**config.mk**
```make
export PLATFORM = asap7
export DESIGN_NAME = dmb_byte_packer
export DESIGN_NICKNAME = d
export VERILOG_FILES = /design/src/rtl/dmb_pkg.sv /design/src/rtl/dmb_idle_timer.sv /design/src/rtl/dmb_byte_packer.sv
export SDC_FILE = /design/constraint.sdc
export NUM_CORES = 1
export LEC_CHECK = 0
export BUFFER_PORTS_ARGS = -buffer_cell BUFx2_ASAP7_75t_R
export CAP_MARGIN = 20
export CORE_MARGIN = 0.75
export CORE_UTILIZATION = 29
export CORNER = TC
export DETAILED_ROUTE_END_ITERATION = 7
export PLACE_DENSITY = 0.62
export SYNTH_ARGS = -nofsm -noshare
export SYNTH_HDL_FRONTEND = slang
export SYNTH_SLANG_ARGS = --single-unit
```
**constraint.sdc**
```tcl
# times in ps, capacitances in fF
create_clock -name clk_i -period 430 [get_ports clk_i]
set_input_delay 21.5 -clock clk_i [delete_from_list [all_inputs] [get_ports clk_i]]
set_output_delay 21.5 -clock clk_i [all_outputs]
set_load 2 [all_outputs]
```
**src/rtl/dmb_pkg.sv**
```systemverilog
// Shared types and helpers for the debug mailbox byte packer and FIFO read side.
package dmb_pkg;

    typedef enum logic [1:0] {
        StIdle = 2'd0,
        StFill = 2'd1,
        StPush = 2'd2
    } dmb_state_e;

    localparam int unsigned DMB_DATA_WIDTH = 32;
    localparam int unsigned BYTES_PER_WORD = DMB_DATA_WIDTH / 8;

    // Lane count must be able to represent a full word, hence the extra bit.
    function automatic int unsigned lane_cnt_width(input int unsigned n);
        return $clog2(n) + 1;
    endfunction

endpackage

```
**src/rtl/dmb_idle_timer.sv**
```systemverilog
// Idle down-counter: reloads on clear, counts down while enabled, flags expiry at zero.
module dmb_idle_timer #(
    parameter int unsigned TIMEOUT_CYCLES = 16
) (
    input  logic clk_i,
    input  logic rst_i,
    input  logic clr_i,
    input  logic en_i,
    output logic expire_o
);

    localparam int unsigned TW = (TIMEOUT_CYCLES > 0) ? $clog2(TIMEOUT_CYCLES + 1) : 1;
    localparam logic [TW-1:0] LOAD = TW'(TIMEOUT_CYCLES);

    logic [TW-1:0] cnt_q, cnt_d;

    always_comb begin
        cnt_d = cnt_q;
        if (clr_i) begin
            cnt_d = LOAD;
        end else if (en_i && (cnt_q != '0)) begin
            cnt_d = cnt_q - TW'(1);
        end
    end

    always_ff @(posedge clk_i) begin
        if (rst_i) begin
            cnt_q <= LOAD;
        end else begin
            cnt_q <= cnt_d;
        end
    end

    // A zero reload value means the timeout is disabled, not instantly expired.
    assign expire_o = (TIMEOUT_CYCLES != 0) && (cnt_q == '0);

endmodule

```
**src/rtl/dmb_byte_packer.sv**
```systemverilog
// Packs a valid/ready byte stream little-endian into words and pushes them into the
// mailbox FIFO over wrReq/wrAck; partial words go out on flush or idle timeout.
module dmb_byte_packer
    import dmb_pkg::*;
#(
    parameter int unsigned DATA_WIDTH     = 32,
    parameter logic [7:0]  PAD_BYTE       = 8'h00,
    parameter int unsigned TIMEOUT_CYCLES = 16,
    parameter int unsigned CNT_W          = 16
) (
    input  logic                            clk_i,
    input  logic                            rst_i,
    input  logic                            byte_valid_i,
    output logic                            byte_ready_o,
    input  logic [7:0]                      byte_data_i,
    input  logic                            flush_i,
    output logic                            wr_req_o,
    input  logic                            wr_ack_i,
    output logic [DATA_WIDTH-1:0]           wdata_o,
    output logic [$clog2(DATA_WIDTH/8):0]   lane_cnt_o,
    output logic [CNT_W-1:0]                word_cnt_o
);

    localparam int unsigned N   = DATA_WIDTH / 8;
    localparam int unsigned LCW = lane_cnt_width(N);

    dmb_state_e            state_q, state_d;
    logic [LCW-1:0]        lanes_q, lanes_d;
    logic [DATA_WIDTH-1:0] data_q, data_d;
    logic [CNT_W-1:0]      word_cnt_q, word_cnt_d;

    logic           accept;
    logic           expire;
    logic           active;
    logic [LCW-1:0] base_cnt;
    logic [LCW-1:0] n_new;

    assign byte_ready_o = rst_i ? 1'b0 : ((state_q == StPush) ? wr_ack_i : 1'b1);
    assign accept       = byte_valid_i & byte_ready_o;

    dmb_idle_timer #(
        .TIMEOUT_CYCLES (TIMEOUT_CYCLES)
    ) u_idle_timer (
        .clk_i    (clk_i),
        .rst_i    (rst_i),
        .clr_i    (accept || (state_q != StFill)),
        .en_i     ((state_q == StFill) && !accept),
        .expire_o (expire)
    );

    always_comb begin
        state_d    = state_q;
        lanes_d    = lanes_q;
        data_d     = data_q;
        word_cnt_d = word_cnt_q;
        base_cnt   = lanes_q;
        active     = 1'b1;
        n_new      = '0;

        // A pending word either completes this cycle (freeing the register) or holds everything.
        if (state_q == StPush) begin
            if (wr_ack_i) begin
                word_cnt_d = word_cnt_q + CNT_W'(1);
                base_cnt   = '0;
            end else begin
                active = 1'b0;
            end
        end

        if (active) begin
            n_new = base_cnt + LCW'(accept);
            for (int k = 0; k < N; k++) begin
                if (accept && (LCW'(k) == base_cnt)) begin
                    data_d[8*k +: 8] = byte_data_i;
                end
            end
            lanes_d = n_new;
            if (n_new == LCW'(N)) begin
                state_d = StPush;
            end else if ((n_new != '0) && (flush_i || expire)) begin
                for (int k = 0; k < N; k++) begin
                    if (LCW'(k) >= n_new) begin
                        data_d[8*k +: 8] = PAD_BYTE;
                    end
                end
                state_d = StPush;
            end else if (n_new != '0) begin
                state_d = StFill;
            end else begin
                state_d = StIdle;
            end
        end
    end

    always_ff @(posedge clk_i) begin
        if (rst_i) begin
            state_q    <= StIdle;
            lanes_q    <= '0;
            data_q     <= '0;
            word_cnt_q <= '0;
        end else begin
            state_q    <= state_d;
            lanes_q    <= lanes_d;
            data_q     <= data_d;
            word_cnt_q <= word_cnt_d;
        end
    end

    assign wr_req_o   = (state_q == StPush);
    assign wdata_o    = data_q;
    assign lane_cnt_o = lanes_q;
    assign word_cnt_o = word_cnt_q;

endmodule

```
# [Yosys cells after proc, flatten, opt, wreduce, memory -nomap -nowiden]
# Cells that the tools add are included.
[classes] addsub=3 n_mul=0 div=0 magnitude_cmp=4 n_eq_ne=7 shift=0 muxes=19 bitwise_logic=1 n_reduce_logical=16
[op_table] operator="2-to-1 mux 32 bit" n=2
[op_table] operator="2-to-1 mux 8 bit" n=8
[op_table] operator="adder 16 x 1 -> 16 bit, second input constant" n=1
[op_table] operator="logical AND 1 bit" n=7
[op_table] operator="== test 2 x 3 -> 1 bit, first input constant" n=2
[op_table] operator="greater-or-equal comparator 1 x 3 -> 1 bit, first input constant" n=2
[op_table] operator="greater-or-equal comparator 2 x 3 -> 1 bit, first input constant" n=2
[op_table] operator="2-to-1 mux 3 bit" n=2
[op_table] operator="zero test 5 bit" n=1
[op_table] operator="2-to-1 mux 1 bit" n=5
[op_table] operator="nonzero test 5 bit" n=1
[op_table] operator="subtractor 5 x 1 -> 5 bit, second input constant" n=1
[op_table] operator="2-to-1 mux 2 bit" n=2
[op_table] operator="adder 3 x 1 -> 3 bit" n=1
[op_table] operator="== test 1 x 3 -> 1 bit, first input constant" n=1
[op_table] operator="== test 3 bit, second input constant" n=1
[op_table] operator="zero test 3 bit" n=1
[op_table] operator="nonzero test 3 bit" n=1
[op_table] operator="== test 2 x 1 -> 1 bit, second input constant" n=1
[op_table] operator="== test 2 bit, second input constant" n=1
[op_table] operator="logical OR 1 bit" n=2
[op_table] operator="!= test 2 x 1 -> 1 bit, second input constant" n=1
[op_table] operator="AND reduction 2 bit" n=1
[op_table] operator="OR reduction 2 bit" n=1
[op_table] operator="2 further kinds" n=2
[totals] regBits=58 latch_bits=0 ramBits=0 rom_bits=0 in_bits=13 output_inout_bits=53 word_cells=55 n_memories=0

# [Depth between registers and ports, before layout]
# Gate-level depths: netlist of run 1.
[logic_depth] word_depth=9 mapped_depth=9 mapped_depth_nobuf=7

# [Modules after synthesis]
# A second synthesis of run 1 with hierarchy kept.
[unflattened] cells_unflattened=352 hier_area_um2=45.125
[modules_own_cells] module="dmb_byte_packer" instances=1 cells_per_inst=326 area_each_um2=41.159 seq_area_each_um2=15.455
[modules_own_cells] module="dmb_idle_timer" instances=1 cells_per_inst=26 area_each_um2=3.966 seq_area_each_um2=1.458

# [Worst setup path before layout of run 1]
# Ideal clock, no wire load.
[synth_path] kind="register to register" from="register state_q[0]" to="register word_cnt_q[13] (netlist: word_cnt_o[13])" setup_time_ps=17.3 t_arrival_ps=335.2 required_ps=412.7 setup_slack_ps=77.5 stages_incl_launch_ff=7 synth_period_minus_slack_ps=352.5 cell_sequence="DFFHQNx1 INVx1 OR5x1 OR5x1 OR5x1 XNOR2x2 AND2x2"
[synth_between] elab_chain_len=2
[synth_rtl] item="start: declaration" line_no="dmb_byte_packer.sv:27" rtl="dmb_state_e state_q, state_d;"
[synth_rtl] item="start signal: assignment" line_no="dmb_byte_packer.sv:97" rtl="state_q <= StIdle;"
[synth_rtl] item="start signal: assignment" line_no="dmb_byte_packer.sv:102" rtl="state_q <= state_d;"
[synth_rtl] item="== test 2 bit" line_no="dmb_byte_packer.sv:61" rtl="if (state_q == StPush) begin"
[synth_rtl] item="AND reduction 2 bit (no line)"
[synth_rtl] item="end signal: assignment" line_no="dmb_byte_packer.sv:105" rtl="word_cnt_q <= word_cnt_d;"
[synth_rtl] item="end: declaration" line_no="dmb_byte_packer.sv:30" rtl="logic [CNT_W-1:0] word_cnt_q, word_cnt_d;"
# Every way passes these cells.
# A chain may end at the register's enable or synchronous reset.

# [Worst setup path after layout of run 1]
# Ends and elaborated chain as after synthesis.

==> metrics.md, run 1 <==
| Metric | Value |
|---|---|
| Status | `finished, final reports clean` |
| Min cycle time layout | `around 370 ps` |
| Number of remaining DRC errors | `0` |
| Initial cell density of the core | `29.6%` |
| Max-cap viol count | `0` |
| Cells after Synth | `about 280` |
| CTS max path bufs | `2` |
| Area Overhead vs Synth | `28.3%` |
| Slew @ Worst Pin | `144 ps` |
| CTS tree | `done` |
| Worst Setup SP | `state_q[0]$_SDFFE_PP0P_` |
| Total power | `0.000391 W` |
| Core footprint | `124 µm²` |
| FF-to-FF path depth | `6` |
| Peak supply drop | `roughly 3.8 mV` |
| Final GP Congestion | `0.541` |
| # diodes | `0` |
| Final Cycle Share | `between 80 and 90%` |
| CP Capture Type | `flip-flop` |
| Setup CP Type | `flip-flop to flip-flop` |
| Largest net degree at the start of global routing | `18` |
| Chip height | `12.8 µm` |
| Num CTS Buffers | `9` |
| GRT Overall Usage | `approximately 5.8%` |
| Distinct cell type count after synthesis | `27` |
| Critical R2R Capture | `word_cnt_o[13]$_SDFFE_PP0P_` |
| Slew HR | `55.0%` |
| Post-Syn Area per Cell | `about 0.13 µm²` |
| Final Slew Violations | `0` |
| Num Clock Sinks | `58` |
| TritonRoute pass-1 iters | `3` |
| Worst Setup Slack, final | `58.0 ps` |
| Hold Startpoint | `byte_data_i[3]` |
| Worst r2r src | `state_q[0]$_SDFFE_PP0P_` |
| RSZ-0062 raised after global routing | `no` |
| Clk Tree Root Cell | `BUFx4` |
| CP Launch Type | `flip-flop` |
| Wire length per cell | `1.68 µm` |
| Final hold vios | `0` |
| Hold Crit Class | `input port to flip-flop` |
| Layout net count | `382` |
| Final Setup Violations | `0` |
| Setup slack, reg-to-reg | `58 ps` |
| Vias/cell | `6.08` |
| Rows | `41` |
| Fmax achieved | `2690 MHz` |
| Pwr Density | `8280 nW/µm²` |
| GR Overflow Total | `0` |
| Synthesized Nets | `296` |
| Critical path fanouts, max | `7` |
| I/O pins | `66` |
| CTS clock-pin slew for the worst setup and hold paths | `22 ps` |
| Critical Path AT | `about 420 ps` |
| Cell leakage power | `43.6 nW` |
| Hold WS | `2.68 ps` |
| Count of buffers from port buffering | `65` |
| Sequential area share after synthesis | `46.0%` |
| Vias in the first global route | `2507` |
| Share of cells above drive strength 1 | `39.0%` |
| Ys Warns | `1` |
| DRT iter0 DRCs | `58` |
| Postcts setup bufs | `0` |
| CP Capture Point | `word_cnt_o[13]$_SDFFE_PP0P_` |
| DR vias | `2771` |
| Htree depth | `3` |
| Setup Skew | `3.72 ps` |
| Routed Antenna Nets | `0` |
| Seq cells post-synth | `between 50 and 60` |
| Synth Cell Area | `36.8 µm²` |
| Fin Setup TNS | `0 ps` |
| Setup WS pre-CTS | `58.2 ps` |
| Die W | `12.8 µm` |
| Clock Latency Late Sink | `62 ps` |
| Final wirelength | `~770 µm` |
| Final HPWL from detailed placement | `~570 µm` |
| Global-route wire length before repair | `1180 µm` |
| CP required | `between 400 and 500 ps` |
| Die area | `163 µm²` |
==> where the power goes <==
part           switching (W)  internal [W]  total [W]
logic              0.0000242     0.0000210  0.0000452
clock network      0.0000657      0.000110   0.000176
registers         0.00000386      0.000166   0.000170
==> cell families (layout without fill, tap and decap cells) <==
| family | after synthesis | in the layout | share of synthesized area, % |
|---|---|---|---|
| flops | 58 | 58 | 46.0 |
| xor+xnor | 5 | 5 | 2.18 |
| compound gates | 60 | 60 | 19.9 |
| buf+inv | 67 | 158 | 8.60 |
| simple gates | 93 | 93 | 23.3 |
==> metrics by stage <==
stage               cells  util [%]  instance area (µm²)
finish                456      37.9                 47.2
global route          456      37.9                 47.2
CTS                   450      37.6                 46.7
detailed placement    423      34.9                 43.4
global placement      423      34.9                 43.4
floorplan             283         -                 36.8
==> Yosys cell counts <==
| master | n | area [µm²] |
|---|---|---|
| INVx1 | 59 | 2.58 |
| AND3x1 | 18 | 1.57 |
| AO221x1 | 1 | 0.146 |
| NAND3x1 | 1 | 0.160 |
| AOI21x1 | 3 | 0.350 |
| AO32x1 | 9 | 1.05 |
| OR2x2 | 7 | 0.612 |
| BUFx2 | 8 | 0.583 |
| AO21x1 | 5 | 0.437 |
| OA21x2 | 3 | 0.306 |
| AND5x1 | 2 | 0.233 |
| XNOR2x2 | 5 | 0.802 |
| AND2x2 | 14 | 1.22 |
| DFFHQNx1 | 58 | 16.9 |
| OA33x2 | 1 | 0.146 |
| AND3x2 | 1 | 0.102 |
| NAND2x1 | 23 | 2.01 |
| OR3x1 | 9 | 0.787 |
| OA211x2 | 14 | 1.63 |
| AO211x2 | 2 | 0.467 |
| OR5x1 | 5 | 0.583 |
| NOR2x1 | 7 | 0.612 |
| OAI21x1 | 6 | 0.700 |
| AND4x1 | 2 | 0.204 |
| AO22x1 | 16 | 2.10 |
| OR4x1 | 3 | 0.306 |
| NOR3x1 | 1 | 0.160 |
==> how the worst min path moves through the flow <==
stage	to	slack, ps	depth (start not counted)
global placement	state_q[1]$_SDFFE_PP0P_	47	2
detailed placement	state_q[1]$_SDFFE_PP0P_	47	2
finish	wdata_o[11]$_SDFFE_PP0P_	3	3
floorplan	state_q[1]$_SDFFE_PP0P_	16	1
CTS	wdata_o[18]$_SDFFE_PP0P_	0.7	3
global route	wdata_o[19]$_SDFFE_PP0P_	0.3	3
==> cell type report <==
class | instances | area, µm²
fill | 605 | 77.2
sequential | 58 | 16.9
multi-input combinational | 158 | 16.7
timing repair buffer | 83 | 6.07
inverter | 59 | 2.58
tap | 82 | 2.39
clock buffer | 14 | 2.32
clock inverter | 2 | 0.204
==> metal layers <==
layer	global-route usage, %	wire length (µm)	vias to the layer above
M7	0	0	-
M6	0	0	0
M5	2.32	31	0
M4	2.52	58	49
M3	10.5	351	147
M2	13.1	326	1442
M1	-	-	1133
==> flip-flops by register name, summed over array words and instances, names as in the netlist <==
register,cells
word_cnt_o,16
lane_cnt_o,3
state_q,2
u_idle_timer.cnt_q,5
wdata_o,32
==> worst max-delay path, stage by stage (launching register included) <==
cell and delay [ps]:
DFFHQNx1 73, INVx1 33, OR5x1 63, OR5x1 70, OR5x1 67, XNOR2x2 35
AND2x2 19
==> cells in the final DEF, fill, tap and decap left out, drive strengths merged <==
cell type / instances
OR4: 3
NOR3: 1
AND3: 19
BUF: 97
AND2: 14
AO21: 5
AO22: 16
AND4: 2
NAND3: 1
XNOR2: 5
AND5: 2
AO32: 9
OR2: 7
OR5: 5
OAI21: 6
OR3: 9
OA211: 14
OA21: 3
AOI21: 3
DFFHQN: 58
INV: 61
NAND2: 23
OA33: 1
AO221: 1
NOR2: 7
AO211: 2
==> what timing repair did <==
| item | CTS | global route |
|---|---|---|
| setup endpoints to repair | 0 | 0 |
| hold endpoints to repair | 35 | 9 |
| hold buffers | 11 | 6 |
| resized for setup | 0 | 0 |
Note: power is estimated with default switching activity, not from simulation.
==> inputs of run 2 (changes only) <==
==> constraint.sdc (replaced) <==
# times in ps, capacitances in fF
create_clock -name clk_i -period 375 [get_ports clk_i]
set_input_delay 18.75 -clock clk_i [delete_from_list [all_inputs] [get_ports clk_i]]
set_output_delay 18.75 -clock clk_i [all_outputs]
set_load 2 [all_outputs]
==> metrics.md, run 2 (synthesis gave the netlist of run 1 again) <==
| Metric | Value |
|---|---|
| Slew HR | `54.6% (-0.41 points)` |
| Layout net count | `394 (+3.1%)` |
| Worst r2r src | `state_q[0]$_SDFFE_PP0P_` |
| FF-to-FF path depth | `6 (unchanged)` |
| GR Overflow Total | `0 (unchanged)` |
| DR vias | `2879 (+3.9%)` |
| Fin util | `38.5% (+0.53 points)` |
| CTS tree | `done` |
| Count of buffers from port buffering | `65 (unchanged)` |
| Min cycle time layout | `337 ps (-35.1 ps)` |
| Commonest non-fill, non-tap cell in the layout | `BUFx2` |
| Htree depth | `3 (unchanged)` |
| Num Clock Sinks | `58 (unchanged)` |
| GRT Overall Usage | `6.15% (+0.39 points)` |
| DRT iter0 DRCs | `87 (+50%)` |
| CTS max path bufs | `2 (unchanged)` |
| Setup Skew | `3.78 ps (+0.0615 ps)` |
| Share of cells above drive strength 1 | `40.9% (+1.9 points)` |
| Fmax achieved | `2970 MHz (+10%)` |
| Final HPWL from detailed placement | `575 µm (+0.91%)` |
| Critical R2R Capture | `word_cnt_o[13]$_SDFFE_PP0P_` |
| CP Capture Type | `flip-flop` |
| Postcts setup bufs | `0 (unchanged)` |
| DP Cell Count | `427 (+0.95%)` |
| CP most frequent cell | `OR5x1` |
| CTS clock-pin slew for the worst setup and hold paths | `22 ps (about the same)` |
| Setup CP Type | `flip-flop to flip-flop` |
| CP Capture Point | `word_cnt_o[13]$_SDFFE_PP0P_` |
| M2 WL | `341 µm (+4.6%)` |
| Final GP Congestion | `0.543 (+0.50%)` |
| CP Launch Type | `flip-flop` |
| Critical Path AT | `388 ps (-35 ps)` |
| Chip height | `12.8 µm (unchanged)` |
| Max-cap viol count | `0 (unchanged)` |
| Status | `finished, final reports clean` |
| Clock Latency Late Sink | `62 ps (about the same)` |
| Vias/cell | `6.15 (+1.2%)` |
| Cell leakage power | `44.4 nW (+2.0%)` |
| Area Overhead vs Synth | `30.0%` |
| Critical path fanouts, max | `7 (unchanged)` |
| Setup slack, reg-to-reg | `38 ps (-20 ps)` |
| Fin Setup TNS | `0 ps (unchanged)` |
| Pwr Density | `8970 nW/µm² (+8.4%)` |
| Final Setup Violations | `0 (unchanged)` |
| Worst Setup SP | `state_q[0]$_SDFFE_PP0P_` |
| Layout Cells excl Fill | `468 (+2.6%)` |
| Clk Tree Root Cell | `BUFx4` |
| Hold Crit Class | `input port to flip-flop` |
| Critical path's largest stage delay | `73 ps (about the same)` |
| Max FFs per register | `32 (unchanged)` |
| Worst-path cell chain | `INVx1 -> OR5x1 -> OR5x1 -> OR5x1 -> XNOR2x2 -> AND2x2` |
| WL M3 | `356 µm (+1.4%)` |
| CP required | `426 ps (-55 ps)` |
| Routed Antenna Nets | `0 (unchanged)` |
| M4 Wirelength | `63 µm (+8.6%)` |
| Die W | `12.8 µm (unchanged)` |
| TritonRoute pass-1 iters | `4 (+1)` |
| Core footprint | `124 µm² (unchanged)` |
| Rows | `41 (unchanged)` |
| Critical-path top delay cell | `DFFHQNx1` |
| Peak supply drop | `4.17 mV (+10%)` |
| Die area | `163 µm² (unchanged)` |
| Final wirelength | `794 µm (+3.4%)` |
| Largest net degree at the start of global routing | `18 (unchanged)` |
| Final Slew Violations | `0 (unchanged)` |
| Number of remaining DRC errors | `0 (unchanged)` |
| Initial cell density of the core | `29.6% (unchanged)` |
| Num CTS Buffers | `9 (unchanged)` |
| Slew @ Worst Pin | `145 ps (+1.31 ps)` |
| Final hold vios | `0 (unchanged)` |
| Global-route wire length before repair | `1270 µm (+7.7%)` |
| Wire length per cell | `1.70 µm (+0.73%)` |
| RSZ-0062 raised after global routing | `no` |
| Final Cycle Share | `89.8% (+3.3 points)` |
| # diodes | `0 (unchanged)` |
| Fillcell total | `635 (+5.0%)` |
| Vias in the first global route | `2711 (+8.1%)` |
| Most frequent cells in the layout | `BUFx2, INVx1, DFFHQNx1` |
| I/O pins | `66 (unchanged)` |
run 2: changes by cell type in the layout (fill, tap and decap cells not counted):
cell | previous run | this run
BUFx24 | 2 | 1
BUFx3 | 1 | 5
BUFx10 | 2 | 3
INVx3 | 0 | 1
BUFx4f | 1 | 0
BUFx2 | 82 | 90
run 2: final cells by class:
class	instances	area (µm²)	area share [%]
Sequential cell	58	16.9	35.4
Tap cell	82	2.39	5.00
Inverter	59	2.58	5.39
Timing Repair Buffer	95	7.00	14.6
Clock inverter	3	0.277	0.579
Clock buffer	13	1.97	4.11
Multi-Input combinational cell	158	16.7	34.9
run 2: layer usage:
metal  track usage [%]  share of wire (%)  up-vias
M7                   0               0.25        -
M6                   0                  0        2
M5                2.48                3.7        2
M4                2.49                7.9       49
M3                11.0                 45      165
M2                14.3                 43     1504
M1                   -                  -     1157
run 2: timing repair:
| item | CTS | global route |
|---|---|---|
| gates resized for setup | 0 | 0 |
| hold buffers | 23 | 2 |
| endpoints found under the hold margin | 35 | 2 |
run 2: how the worst min path moves through the flow:
stage | startpoint | endpoint | slack [ps] | cells after the start
global placement | rst_i | state_q[1]$_SDFFE_PP0P_ | 43 | 2
CTS | byte_data_i[6] | wdata_o[30]$_SDFFE_PP0P_ | 0.03 | 3
global route | byte_data_i[2] | wdata_o[2]$_SDFFE_PP0P_ | 1 | 3
detailed placement | rst_i | state_q[1]$_SDFFE_PP0P_ | 43 | 2
floorplan | rst_i | state_q[1]$_SDFFE_PP0P_ | 13 | 1
finish | byte_data_i[2] | wdata_o[2]$_SDFFE_PP0P_ | 6 | 3
run 2: per-stage QoR:
step / power, W / hold slack, ps / setup slack [ps] / area, µm²
after floorplan: 0.000238 / 13.5 / 22.5 / 36.8
after global placement: 0.000251 / 42.7 / 42.8 / 43.8
after detailed placement: 0.000251 / 43.2 / 39.3 / 43.8
after CTS: 0.000431 / 0.0345 / 38.6 / 47.7
after global routing: 0.000441 / 1.46 / 28.1 / 47.8
final: 0.000429 / 5.58 / 38.1 / 47.8
run 2: report_power, final:
group	switching, W	internal (W)
Clock	0.0000737	0.000107
Combinational	0.0000284	0.0000254
Sequential	0.00000441	0.000190
run 2: worst max-delay path: cells and delay by family, from the launching register on:
kind,cells,cell delay (ps)
flip-flops,1,73
AND/OR/NAND/NOR,4,183
buffers and inverters,1,34
XOR/XNOR,1,35
==> inputs of run 3 (changes only) <==
==> constraint.sdc (replaced) <==
# times in ps, capacitances in fF
create_clock -name clk_i -period 375 [get_ports clk_i]
set_input_delay 75 -clock clk_i [delete_from_list [all_inputs] [get_ports clk_i]]
set_output_delay 75 -clock clk_i [all_outputs]
set_load 2 [all_outputs]
==> metrics.md, run 3 (synthesis gave the netlist of run 1 again) <==
| Metric | Value |
|---|---|
| Share of total power in the clock network | `43.7% (+1.6 points)` |
| Wire length per cell | `1.71 µm (+0.93%)` |
| Vias/cell | `6.13 (-0.35%)` |
| Final Setup Violations | `0 (unchanged)` |
| CTS Hold Buffers Added | `0 (-100%)` |
| Count of buffers from port buffering | `65 (unchanged)` |
| M2 Usage GRT | `13.0% (-1.3 points)` |
| Pwr Density | `9380 nW/µm² (+4.6%)` |
| FF-to-FF path depth | `6 (unchanged)` |
| Commonest non-fill, non-tap cell in the layout | `BUFx2` |
| Cell leakage power | `43.2 nW (-2.7%)` |
| Final Slew Violations | `0 (unchanged)` |
| Fmax achieved | `2780 MHz (-6.2%)` |
| CP Capture Type | `output pin` |
| I/O pins | `66 (unchanged)` |
| GR Overflow Total | `0 (unchanged)` |
| Worst-path cell chain | `INVx1 -> OR3x1 -> NAND2x1 -> INVx1 -> BUFx2` |
| Num CTS Buffers | `9 (unchanged)` |
| Placed Area | `43.9 µm² (+0.40%)` |
| Max-cap viol count | `0 (unchanged)` |
| Slew @ Worst Pin | `66.3 ps (-79.1 ps)` |
| Global-route wire length before repair | `1210 µm (-4.7%)` |
| CP Launch Type | `flip-flop` |
| DR vias | `2728 (-5.2%)` |
| Busiest grt layer | `M2` |
| CP most frequent cell | `INVx1` |
| Share of cells above drive strength 1 | `37.2% (-3.7 points)` |
| Setup WS pre-CTS | `25.0 ps (-14.3 ps)` |
| Layout net count | `371 (-5.8%)` |
| Worst Setup Slack, final | `15.9 ps (-22.2 ps)` |
| Min cycle time layout | `359 ps (+22.2 ps)` |
| Chip height | `12.8 µm (unchanged)` |
| Peak supply drop | `3.81 mV (-8.7%)` |
| Most frequent cells in the layout | `BUFx2, INVx1, DFFHQNx1` |
| Final hold vios | `0 (unchanged)` |
| Area of the multi-input gates | `16.7 µm² (unchanged)` |
| DRT iter0 DRCs | `66 (-24%)` |
| Worst r2r src | `state_q[0]$_SDFFE_PP0P_` |
| Area Overhead vs Synth | `25.9%` |
| Num Clock Sinks | `58 (unchanged)` |
| TritonRoute pass-1 iters | `4 (unchanged)` |
| Vias in the first global route | `2639 (-2.7%)` |
| Number of remaining DRC errors | `0 (unchanged)` |
| Critical Path AT | `284 ps (-104 ps)` |
| Setup Skew | `4.08 ps (+0.300 ps)` |
| Hold Path Sink | `state_q[1]$_SDFFE_PP0P_` |
| Cell area after layout | `46.3 µm² (-3.2%)` |
| Largest net degree at the start of global routing | `29 (+11)` |
| Switch share | `23.3% (-1.5 points)` |
| Hold WS | `31.0 ps (+25.4 ps)` |
| Die W | `12.8 µm (unchanged)` |
| Htree depth | `3 (unchanged)` |
| Final GP Congestion | `0.538 (-1.0%)` |
| CTS clock-pin slew for the worst setup and hold paths | `20 ps (-2 ps)` |
| Postcts setup bufs | `0 (unchanged)` |
| Status | `finished, final reports clean` |
| Final wirelength | `762 µm (-4.0%)` |
| CP required | `300 ps (-126 ps)` |
| Sequential fraction of design power | `44.9% (-0.5 points)` |
| Fillcell total | `629 (-0.94%)` |
| Max FFs per register | `32 (unchanged)` |
| CTS-repair resized insts | `0 (unchanged)` |
| Hold Startpoint | `rst_i` |
| Core footprint | `124 µm² (unchanged)` |
| CTS max path bufs | `2 (unchanged)` |
| Critical path's largest stage delay | `73 ps (about the same)` |
| Clk Tree Root Cell | `BUFx4` |
| Clock Latency Late Sink | `62 ps (about the same)` |
| Switching power | `0.000101 W (-4.9%)` |
| Hold path cells | `2 (-1)` |
| Critical R2R Capture | `word_cnt_o[13]$_SDFFE_PP0P_` |
| Routed Antenna Nets | `0 (unchanged)` |
| Internal power | `0.000333 W (+3.3%)` |
| Critical path fanouts, max | `7 (unchanged)` |
| Final HPWL from detailed placement | `575 µm (about the same)` |
| FF/Latch Area | `16.9 µm² (unchanged)` |
| Setup slack, reg-to-reg | `36 ps (-2 ps)` |
| RSZ-0062 raised after global routing | `no` |
| Initial cell density of the core | `29.6% (unchanged)` |
| Critical-path top delay cell | `DFFHQNx1` |
| Final Cycle Share | `95.8% (+5.9 points)` |
| Hold Crit Class | `input port to flip-flop` |
| GR M4 Demand/Resource | `2.88% (+0.39 points)` |
| Fin Setup TNS | `0 ps (unchanged)` |
| Slew HR | `79.3% (+25 points)` |
| GR Util M3 | `10.9% (-0.15 points)` |
| # diodes | `0 (unchanged)` |
| CTS tree | `done` |
| GRT Overall Usage | `5.95% (-0.20 points)` |
| Rows | `41 (unchanged)` |
| Gate power share | `11.4% (-1.1 points)` |
| Setup CP Type | `flip-flop to output pin` |
| Die area | `163 µm² (unchanged)` |
run 3: cell count changes in the layout (fill, tap and decap cells not counted):
| cell | before | now |
|---|---|---|
| BUFx10 | 3 | 1 |
| BUFx24 | 1 | 2 |
| INVx5 | 2 | 0 |
| BUFx2 | 90 | 66 |
| BUFx3 | 5 | 7 |
| BUFx4f | 0 | 2 |
run 3: worst max-delay path by stage:
stage,startpoint,endpoint,slack (ps)
after floorplan,state_q[0]$_SDFFE_PP0P_,word_cnt_o[13]$_SDFFE_PP0P_,22
after CTS,state_q[0]$_SDFFE_PP0P_,byte_ready_o,14
final,state_q[0]$_SDFFE_PP0P_,byte_ready_o,16
after global routing,state_q[0]$_SDFFE_PP0P_,byte_ready_o,1
after detailed placement,wr_ack_i,word_cnt_o[13]$_SDFFE_PP0P_,25
after global placement,wr_ack_i,word_cnt_o[13]$_SDFFE_PP0P_,26
run 3: area by class of cell:
cell class / instances / area share, %
clock buffer: 15 / 4.97
sequential: 58 / 36.5
clock inverter: 1 / 0.157
multi-input combinational: 158 / 36.1
timing repair buffer: 72 / 11.6
inverter: 59 / 5.57
tap: 82 / 5.16
run 3: worst max-delay path: cells and delay by family (launching register included):
family | cells | cell delay [ps]
and+or+nand+nor | 2 | 65
buffers and inverters | 3 | 84
DFF | 1 | 73
run 3: metal layers:
layer	wire length (µm)	vias up
M1	-	1111
M2	331	1429
M3	341	135
M4	57	53
M5	31	0
M6	0	0
M7	0	-
run 3: power groups by stage:
| stage | Clock (W) | Sequential [W] | Combinational (W) |
|---|---|---|---|
| 3_5_place_dp | 0 | 0.000202 | 0.0000497 |
| 3_3_place_gp | 0 | 0.000202 | 0.0000494 |
| 6_report | 0.000190 | 0.000195 | 0.0000496 |
| 5_1_grt | 0.000200 | 0.000195 | 0.0000523 |
| 2_1_floorplan | 0 | 0.000202 | 0.0000360 |
| 4_1_cts | 0.000193 | 0.000195 | 0.0000499 |
run 3: metrics by stage:
step / utilization, % / power, W / instances
2_1_floorplan: - / 0.000238 / 283
3_3_place_gp: 35.3 / 0.000252 / 429
3_5_place_dp: 35.3 / 0.000252 / 429
4_1_cts: 37.3 / 0.000438 / 445
5_1_grt: 37.3 / 0.000447 / 445
6_report: 37.3 / 0.000435 / 445
